**config.mk**
```make
export PLATFORM = ihp-sg13g2
export DESIGN_NAME = move_sequencer
export DESIGN_NICKNAME = d
export VERILOG_FILES = /design/src/rtl/move_sequencer.sv
export SDC_FILE = /design/constraint.sdc
export NUM_CORES = 1
export LEC_CHECK = 0
export BUFFER_PORTS_ARGS = -buffer_cell sg13g2_buf_4
export CAP_MARGIN = 15
export CORE_MARGIN = 25
export CORE_UTILIZATION = 55
export DETAILED_ROUTE_END_ITERATION = 10
export PLACE_DENSITY = 0.81
export REMOVE_ABC_BUFFERS = 1
export SLEW_MARGIN = 15
export SYNTH_ARGS = -nofsm -noshare
export SYNTH_HDL_FRONTEND = slang
export SYNTH_SLANG_ARGS = --single-unit
```
**constraint.sdc**
```tcl
create_clock -name clock -period 1.4 [get_ports clock]
set_input_delay 0.07 -clock clock [delete_from_list [all_inputs] [get_ports clock]]
set_output_delay 0.07 -clock clock [all_outputs]
set_load 0.005 [all_outputs]
```
**src/rtl/move_sequencer.sv**
```systemverilog
// Turn controller for the Othello board store: latch a move, then run detect, write and redraw.
// Optional idle auto-pass is built when MOVE_TIMEOUT_EN is defined.
module move_sequencer #(
    parameter int DET_CYCLES     = 8,
    parameter int WR_CYCLES      = 8,
    parameter int PLOT_CYCLES    = 64,
    parameter int TIMEOUT_CYCLES = 1000000
) (
    input  logic       clock,
    input  logic       resetn,
    input  logic       move_req,
    input  logic [2:0] move_x,
    input  logic [2:0] move_y,
    input  logic       pass_req,
    input  logic [7:0] dir,
    output logic [2:0] ram_x,
    output logic [2:0] ram_y,
    output logic       side,
    output logic       detecten,
    output logic       writeen,
    output logic       en_plot,
    output logic       ready,
    output logic       move_ok,
    output logic       move_bad,
    output logic       timeout,
    output logic [6:0] move_count,
    output logic       game_over
);

    localparam int DET_N  = (DET_CYCLES  < 1) ? 1 : DET_CYCLES;
    localparam int WR_N   = (WR_CYCLES   < 1) ? 1 : WR_CYCLES;
    localparam int PLOT_N = (PLOT_CYCLES < 1) ? 1 : PLOT_CYCLES;
    localparam int MAX_A  = (DET_N > WR_N) ? DET_N : WR_N;
    localparam int MAX_N  = (MAX_A > PLOT_N) ? MAX_A : PLOT_N;
    localparam int CNT_W  = $clog2(MAX_N + 1);

    typedef enum logic [2:0] {IDLE, DETECT, EVAL, WRITE, PLOT} state_t;

    state_t           state;
    logic [CNT_W-1:0] phase_cnt;
    logic [1:0]       pass_streak;

`ifdef MOVE_TIMEOUT_EN
    localparam int TMO_N = (TIMEOUT_CYCLES < 1) ? 1 : TIMEOUT_CYCLES;
    localparam int TMO_W = $clog2(TMO_N + 1);

    logic [TMO_W-1:0] idle_cnt;
    logic             tmo_hit;

    assign tmo_hit = (state == IDLE) && !game_over && (idle_cnt == TMO_W'(TMO_N - 1));

    always_ff @(posedge clock) begin
        if (resetn) begin
            idle_cnt <= '0;
        end else if (state == IDLE && !game_over) begin
            if (move_req || pass_req || tmo_hit)
                idle_cnt <= '0;
            else
                idle_cnt <= idle_cnt + 1'b1;
        end
    end
`else
    assign timeout = 1'b0;
`endif

    always_ff @(posedge clock) begin
        if (resetn) begin
            state       <= IDLE;
            phase_cnt   <= '0;
            pass_streak <= '0;
            ram_x       <= '0;
            ram_y       <= '0;
            side        <= 1'b0;
            detecten    <= 1'b0;
            writeen     <= 1'b0;
            en_plot     <= 1'b0;
            ready       <= 1'b1;
            move_ok     <= 1'b0;
            move_bad    <= 1'b0;
            move_count  <= '0;
            game_over   <= 1'b0;
`ifdef MOVE_TIMEOUT_EN
            timeout     <= 1'b0;
`endif
        end else begin
            move_ok  <= 1'b0;
            move_bad <= 1'b0;
`ifdef MOVE_TIMEOUT_EN
            timeout  <= 1'b0;
`endif
            case (state)
                IDLE: begin
                    if (!game_over) begin
                        if (move_req) begin
                            ram_x     <= move_x;
                            ram_y     <= move_y;
                            ready     <= 1'b0;
                            detecten  <= 1'b1;
                            phase_cnt <= CNT_W'(DET_N - 1);
                            state     <= DETECT;
                        end else if (pass_req) begin
                            side        <= ~side;
                            pass_streak <= (pass_streak == 2'd2) ? 2'd2 : pass_streak + 2'd1;
                            if (pass_streak == 2'd1)
                                game_over <= 1'b1;
                        end
`ifdef MOVE_TIMEOUT_EN
                        else if (tmo_hit) begin
                            side        <= ~side;
                            timeout     <= 1'b1;
                            pass_streak <= (pass_streak == 2'd2) ? 2'd2 : pass_streak + 2'd1;
                            if (pass_streak == 2'd1)
                                game_over <= 1'b1;
                        end
`endif
                    end
                end
                DETECT: begin
                    if (phase_cnt == '0) begin
                        detecten <= 1'b0;
                        state    <= EVAL;
                    end else begin
                        phase_cnt <= phase_cnt - 1'b1;
                    end
                end
                EVAL: begin
                    if (|dir) begin
                        writeen   <= 1'b1;
                        phase_cnt <= CNT_W'(WR_N - 1);
                        state     <= WRITE;
                    end else begin
                        move_bad <= 1'b1;
                        ready    <= 1'b1;
                        state    <= IDLE;
                    end
                end
                WRITE: begin
                    if (phase_cnt == '0) begin
                        writeen   <= 1'b0;
                        en_plot   <= 1'b1;
                        phase_cnt <= CNT_W'(PLOT_N - 1);
                        state     <= PLOT;
                    end else begin
                        phase_cnt <= phase_cnt - 1'b1;
                    end
                end
                PLOT: begin
                    if (phase_cnt == '0) begin
                        en_plot     <= 1'b0;
                        move_ok     <= 1'b1;
                        ready       <= 1'b1;
                        side        <= ~side;
                        pass_streak <= '0;
                        if (move_count != 7'd127)
                            move_count <= move_count + 7'd1;
                        if (move_count == 7'd59)
                            game_over <= 1'b1;
                        state <= IDLE;
                    end else begin
                        phase_cnt <= phase_cnt - 1'b1;
                    end
                end
                default: begin
                    detecten <= 1'b0;
                    writeen  <= 1'b0;
                    en_plot  <= 1'b0;
                    ready    <= 1'b1;
                    state    <= IDLE;
                end
            endcase
        end
    end

endmodule

```
==> results.cfg, run 1 <==
[cells_and_area]
drive_gt1_share_pct = 16.46
fill_cells = 280
syn_to_final_growth_pct = 29.98
multiInputGateArea_sq_mm = 0.001497
postLayoutCellArea_sq_mm = 0.004342
seq_area_sq_mm = 0.001617
post-route-util_pct = 74.32
stdcell_count = 316
fin_nets = 329
diodes = 0

[critical_path]
arrival_ns = 1.35
ff2ff_setup_slack_ns = 0.14
cp.required_ns = 1.49
worstPathMaxFanout = 8
crit_path_start_kind = flip-flop
criticalPathCategory = reg2reg
endpoint_kind = flip-flop

[clock_network]
clkTransAtPathRegs_ns = 0.04
ctsRootBufferMaster = buf_4
cts_tree = built
clk_latency_ns = 0.22
cts_resized = 0
clock-sinks = 33
cts_buffers = 9
htreeDepth = 3
clk_path_buf_depth = 2

[logic_synthesis]
synth_cell_type_count = 31
ys.flop_type = dfrbpq_1
synth_seq_cells = 33
yosys_warnings = 1
yosysTopAreaCellShare_pct = 48.40
yosysMostFrequentCell = dfrbpq_1
yosysSeqAreaShare_pct = 48.40
synth_top_area_cell = dfrbpq_1
synth_commonest_cells = 33 x dfrbpq_1, 27 x nand2_1, 23 x nor2_1
synth.area.top_cells = dfrbpq_1 48%, nand2_1 5.9%, o21ai_1 5.2%
syn_area_sq_mm = 0.003340
synth_area_per_cell_sq_um = 15.11
postSynthCellCount = 221

[global_routing]
grt_max_degree = 9
grt-ovfl-total = 0
grt_pass1_vias = 1681
grt_pass1_wl_mm = 10.11
grt_antenna_before_repair = 0
grt_usage_pct = 5.565

[route]
wl_per_cell_microns = 20.32
postRouteAntennaNets = 0
dr_wl_metal3_mm = 2.603
wl_metal2_mm = 3.699
drt_iter0_markers = 121
via_per_inst = 5.402
vias = 1707
drtPass1Iterations = 4
metal4WireLength_microns = 115
drc_errors = 0
wirelength_mm = 6.421

[place]
dpl.cell_count = 296
place_ws_ns = 0.1326
dp_hpwl_mm = 5.170
portBuffers = 38
gp_congestion = 0.4896
placed_area_sq_mm = 0.004135

[sta]
hold_ws_ns = 0.01948
rsz0062_at_grt = no
setup_viol = 0
finalHoldViolCount = 0
drv_fanout = 0
relSlewSlack_pct = 90.86
worst_slew_pin_slew_ns = 0.2291
post-route-period-util_pct = 89.72
fin_crit_ns = 1.256
timing.fmax_mhz = 796.1
tns_ns = 0
drv_slew = 0
fin_worst_skew_ns = 0.005150
worst_slack_ns = 0.1439

[die]
dieArea_sq_mm = 0.01637
dieHeight_microns = 127.9
die_w_microns = 127.9
initial_utilization_pct = 57.17
nWellTaps = 0
core_area_sq_mm = 0.005842
rows = 20
ios = 40

[pwr]
irDropWorstVdd_mv = 3.144
p_leak_nw = 117.0
power_mw = 2.473
powerDensity_mw_per_mm2 = 569.5

[outcome]
status = finished clean

[min_path]
hp-class = in2reg

[run]
max-cap-violations = 0
==> cells by family after synthesis <==
logic type / count (synthesis) / share of synthesized area [%]
compound gates: 50 / 15.48
xor+xnor: 7 / 3.042
buf+inv: 30 / 6.355
flops: 33 / 48.40
other cells: 2 / 0.4346
simple gates: 99 / 26.29
==> worst max-delay path: stages, from the launching register on <==
cell	delay, ns
dfrbpq_1	0.24
buf_1	0.14
nor2_1	0.12
nand4_1	0.19
o21ai_1	0.16
or2_1	0.19
a221oi_1	0.10
==> final timing paths <==
path | cells after the start | from | to
worst max-delay path | 6 | state[2] | phase_cnt[2]
worst min-delay path | 3 | move_y[2] | ram_y[2]
worst max register to register | 6 | state[2] | phase_cnt[2]
worst min register to register | 2 | ram_y[1] | ram_y[1]
==> final cells by class <==
cell class              count  share of cell area [%]
clock buffers               9                   3.009
clock inverters             7                  0.8776
inverters                  17                   2.131
multi-input cells         156                   34.48
flip-flops and latches     33                   37.23
tie cells                  34                   5.683
repair buffers             60                   16.59
==> state kept, by name, indices dropped and copies added (netlist names) <==
name / flops
state: 3
en_plot: 1
phase_cnt: 7
pass_streak: 2
detecten: 1
side: 1
ram_x: 3
move_ok: 1
ram_y: 3
writeen: 1
move_bad: 1
game_over: 1
move_count: 7
ready: 1
==> power by group <==
group | switching, mW | internal, mW
clock | 0.221 | 0.250
sequential | 0.0655 | 1.40
combinational | 0.304 | 0.231
==> layer usage <==
layer | up-vias | part of all wire, % | GRT usage, %
Metal5 | - | 0.047 | 0
Metal4 | 2 | 1.8 | 0
Metal3 | 29 | 41 | 8.176
Metal2 | 741 | 58 | 14.89
Metal1 | 935 | - | -
==> cells in the final DEF (no fill, tap or decap), types with 2 or more instances in the layout <==
master,n
a21o_1,2
a21oi_1,18
a221oi_1,10
and2_1,7
and3_1,2
and4_1,2
buf_1,21
buf_4,47
dfrbpq_1,33
inv_1,24
nand2_1,27
nand2b_1,6
nand3_1,4
nand4_1,2
nor2_1,23
nor3_1,11
nor4_1,7
nor4_2,2
o21ai_1,19
or2_1,2
tiehi,33
xnor2_1,6
==> timing repair <==
action	CTS	global route
hold buffers	0	1
endpoints found under the setup margin	0	1
hold endpoints to repair	0	2
setup buffers	0	3
Power figures use the tool's default switching activity.
==> run 2, diff against run 1 <==
Settings changed: REMOVE_ABC_BUFFERS 1 to default.
==> results.cfg, run 2 (synthesized netlist as in run 1, its figures left out) <==
[sta]
fin_crit_ns = 1.270
finalHoldViolCount = 0
worst_slack_ns = 0.1301
timing.fmax_mhz = 787.5
setup_viol = 0
post-route-period-util_pct = 90.71
drv_fanout = 0
fin_worst_skew_ns = 0.006797
relSlewSlack_pct = 91.09
drv_slew = 0
worst_slew_pin_slew_ns = 0.2235
hold_ws_ns = 0.01760

[clock_network]
clkTransAtPathRegs_ns = 0.04
ctsRootBufferMaster = buf_4
htreeDepth = 3
clock-sinks = 33
cts_resized = 0
cts_tree = built
cts_buffers = 9
clk_latency_ns = 0.22
clk_path_buf_depth = 2

[critical_path]
ff2ff_setup_slack_ns = 0.13
crit_family = simple AND/OR/NAND/NOR gates
cp_slowest_cell = dfrbpq_1
criticalPathCategory = reg2reg
worstPathMaxFanout = 8
crit_buf_inv = 0
path_cells = nor3_2 > nand2_2 > a21o_1 > or2_1 > a221oi_1
arrival_ns = 1.35
endpoint_kind = flip-flop
cp.required_ns = 1.48
crit_path_start_kind = flip-flop
max_stage_delay_ns = 0.24

[route]
dr_wl_metal3_mm = 2.663
drt_iter0_markers = 144
metal4WireLength_microns = 347
highest_layer = Metal5
wl_per_cell_microns = 20.60
drc_errors = 0
drtPass1Iterations = 4
vias = 1774
wl_metal2_mm = 3.414
wirelength_mm = 6.448
via_per_inst = 5.668
postRouteAntennaNets = 0

[min_path]
hp-class = in2reg

[global_routing]
grt_pass1_wl_mm = 10.29
grt_antenna_before_repair = 0
grt-ovfl-total = 0
grt_max_degree = 9
grt_pass1_vias = 1703
grt_usage_pct = 5.742

[die]
dieArea_sq_mm = 0.01637
rows = 20
initial_utilization_pct = 57.17
die_w_microns = 127.9
ios = 40
core_area_sq_mm = 0.005842
nWellTaps = 0
dieHeight_microns = 127.9

[cells_and_area]
largestRegisters = move_count: 7 flops, phase_cnt: 7 flops
final_common_cell = buf_4
diodes = 0
drive_gt1_share_pct = 16.61
final_cell_mix = 47 x buf_4, 33 x dfrbpq_1, 33 x tiehi, 27 x nand2_1, 24 x inv_1
syn_to_final_growth_pct = 29.06
fin_nets = 326

[place]
dp_hpwl_mm = 5.160
gp_congestion = 0.5157
place_ws_ns = 0.1413
portBuffers = 38

[pwr]
switching_power_uw = 587.8
power_frac_seq_pct = 59.4
p_leak_nw = 120.4
power_mw = 2.461
p_int_mw = 1.873
irDropWorstVdd_mv = 8.965
p_clk_share_pct = 19.4
combPwrFrac_pct = 21.2
powerDensity_mw_per_mm2 = 570.9
switching_share_pct = 23.88

[run]
max-cap-violations = 0

[outcome]
status = finished clean
run 2: power groups by stage:
stage	combinational [mW]	sequential (mW)	clock, mW
after floorplan	0.362	1.45	0
after global placement	0.497	1.48	0
after detailed placement	0.503	1.48	0
after CTS	0.504	1.46	0.493
after global routing	0.583	1.47	0.532
final	0.523	1.46	0.476
run 2: path summary, 6_finish.rpt:
| path | startpoint | to | cells after the start |
|---|---|---|---|
| hold / removal | resetn | phase_cnt[3] | 2 |
| setup reg to reg | phase_cnt[0] | phase_cnt[3] | 5 |
| hold reg to reg | ram_y[2] | ram_y[2] | 2 |
| setup / recovery | phase_cnt[0] | phase_cnt[3] | 5 |
run 2: layout make-up:
| type | count | area [sq um] |
|---|---|---|
| fill | 275 | 1531 |
| sequential | 33 | 1617 |
| inverter | 17 | 92.53 |
| multi-input combinational | 156 | 1497 |
| clock buffer | 9 | 130.6 |
| tie | 34 | 246.8 |
| clock inverter | 7 | 38.10 |
| timing repair buffer | 57 | 689.5 |
run 2: per-layer routing:
layer / vias up / track usage [%]
Metal1: 931 / -
Metal2: 772 / 14.97
Metal3: 69 / 8.730
Metal4: 2 / 0
Metal5: - / 0
run 2: stage by stage:
stage | utilization [%] | TNS [ns] | instance area [sq um] | std cells
after global placement | 70.65 | 0 | 4128 | 295
final | 73.79 | 0 | 4311 | 313
after floorplan | - | 0 | 3573 | 253
after global routing | 73.79 | -0.005931 | 4311 | 313
after CTS | 73.54 | 0 | 4297 | 311
after detailed placement | 70.65 | 0 | 4128 | 295
run 2: worst register-to-register path, stage delays in order, from the launching register on:
cell      delay, ns
dfrbpq_1       0.24
nor3_2         0.22
nand2_2        0.15
a21o_1         0.20
or2_1          0.17
a221oi_1       0.15
run 2: repair_timing:
item / 4_1_cts / 5_1_grt
hold buffers: 0 / 0
setup buffers: 0 / 2
setup endpoints to repair: 0 / 3
endpoints found under the hold margin: 0 / 0
==> run 3, diff against run 2 <==
Settings changed: CELL_PAD_IN_SITES_DETAIL_PLACEMENT from default to 0, CELL_PAD_IN_SITES_GLOBAL_PLACEMENT from default to 1, CORE_UTILIZATION 55 to 43, PLACE_DENSITY 0.81 to default, PLACE_DENSITY_LB_ADDON from default to 0.1.
==> results.cfg, run 3 (synthesized netlist as in run 1, its figures left out) <==
[critical_path]
arrival_ns = 1.38
crit_top_cell = buf_1
endpoint_kind = flip-flop
cp.required_ns = 1.49
worstPathMaxFanout = 8
criticalPathCategory = reg2reg
crit_path_start_kind = flip-flop
max_stage_delay_ns = 0.23
crit_buf_inv = 2
crit_family = compound AO/OA/AOI/OAI gates
cp_slowest_cell = nor4_2
path_cells = nor4_2 > buf_1 > nand2_2 > a21o_1 > buf_1 > o21ai_1 > a221oi_1

[global_routing]
grt-ovfl-total = 0
grt_antenna_before_repair = 0
grt_max_degree = 9
grt_pass1_vias = 1732
grt_pass1_wl_mm = 10.74
grt_usage_pct = 4.903

[sta]
relSlewSlack_pct = 90.64
finalHoldViolCount = 0
tns_ns = 0
drv_slew = 0
timing.fmax_mhz = 772.0
rsz0062_at_grt = no
setup_viol = 0
drv_fanout = 0
worst_slack_ns = 0.1046
fin_crit_ns = 1.295
worst_slew_pin_slew_ns = 0.2346
hold_ws_ns = 0.01807
fin_worst_skew_ns = 0.003445
post-route-period-util_pct = 92.53

[pwr]
powerDensity_mw_per_mm2 = 565.2
p_int_mw = 1.884
combPwrFrac_pct = 21.4
irDropWorstVdd_mv = 5.812
switching_share_pct = 24.18
power_frac_seq_pct = 58.9
p_leak_nw = 195.5
p_clk_share_pct = 19.6
switching_power_uw = 601.1

[cells_and_area]
stdcell_count = 320
seq_area_sq_mm = 0.001617
fill_cells = 431
syn_to_final_growth_pct = 31.67
drive_gt1_share_pct = 16.25
post-route-util_pct = 60.54
largestRegisters = move_count: 7 flops, phase_cnt: 7 flops
diodes = 0
fin_nets = 333
multiInputGateArea_sq_mm = 0.001497
final_cell_mix = 47 x buf_4, 33 x dfrbpq_1, 33 x tiehi, 27 x nand2_1, 24 x inv_1
final_common_cell = buf_4

[place]
dpl.cell_count = 297
place_ws_ns = 0.1627
gp_congestion = 0.4741
dp_hpwl_mm = 5.236
portBuffers = 38

[route]
metal4WireLength_microns = 92
vias = 1711
wl_per_cell_microns = 20.79
wl_metal2_mm = 3.794
drc_errors = 0
drt_iter0_markers = 82
drtPass1Iterations = 4
via_per_inst = 5.347
postRouteAntennaNets = 0
wirelength_mm = 6.654
dr_wl_metal3_mm = 2.767

[min_path]
hp-class = in2reg

[clock_network]
cts_buffers = 9
clk_path_buf_depth = 2
htreeDepth = 3
cts_tree = built
clkTransAtPathRegs_ns = 0.04
clk_latency_ns = 0.22
ctsRootBufferMaster = buf_4
clock-sinks = 33

[die]
initial_utilization_pct = 45.98
nWellTaps = 0
ios = 40
rows = 22
die_w_microns = 138.1
core_area_sq_mm = 0.007265
dieArea_sq_mm = 0.01908
dieHeight_microns = 138.1

[run]
max-cap-violations = 0

[outcome]
status = finished clean
-- run 3: worst min-delay path, stage by stage --
cell,delay (ns)
buf_4,0.05
nand2_1,0.03
a21oi_1,0.05
-- run 3: final cells by class --
cell class	count	share of cell area [%]
timing repair buffer	64	17.66
inverter	17	2.104
clock inverter	7	0.8663
clock buffer	9	2.970
multi-input combinational	156	34.03
sequential	33	36.76
tie	34	5.611
-- run 3: per-stage QoR --
| stage | area [sq um] | total power, mW |
|---|---|---|
| detailed placement | 4142 | 1.984 |
| CTS | 4327 | 2.480 |
| global placement | 4142 | 1.987 |
| global route | 4398 | 2.622 |
| finish | 4398 | 2.486 |
| floorplan | 3573 | 1.814 |
-- run 3: power by group through the flow --
| stage | clock, mW | sequential, mW | combinational, mW |
|---|---|---|---|
| 2_1_floorplan | 0 | 1.45 | 0.362 |
| 3_3_place_gp | 0 | 1.48 | 0.509 |
| 3_5_place_dp | 0 | 1.48 | 0.505 |
| 4_1_cts | 0.507 | 1.46 | 0.510 |
| 5_1_grt | 0.555 | 1.47 | 0.594 |
| 6_report | 0.488 | 1.46 | 0.533 |
-- run 3: repair_timing --
item                                    in CTS  in global routing
hold endpoints to repair                     1                  3
hold buffers                                 1                  3
setup buffers                                0                  3
resized for setup                            0                  0
endpoints found under the setup margin       0                  3
-- run 3: routing by layer --
metal   up-vias  global-route usage (%)  share of wire (%)
Metal4        0                       0                1.4
Metal3       23                   7.173                 42
Metal5        -                       0                  0
Metal2      750                   13.11                 57
Metal1      938                       -                  -
-- run 3: path summary, 6_finish.rpt --
check | start | endpoint | slack, ns | cells past startpoint
worst min-delay path | move_y[1] | ram_y[1] | 0.02 | 3
worst max register to register | phase_cnt[3] | phase_cnt[1] | 0.10 | 7
worst min register to register | ram_x[1] | ram_x[1] | 0.30 | 2
worst max-delay path | phase_cnt[3] | phase_cnt[1] | 0.10 | 7
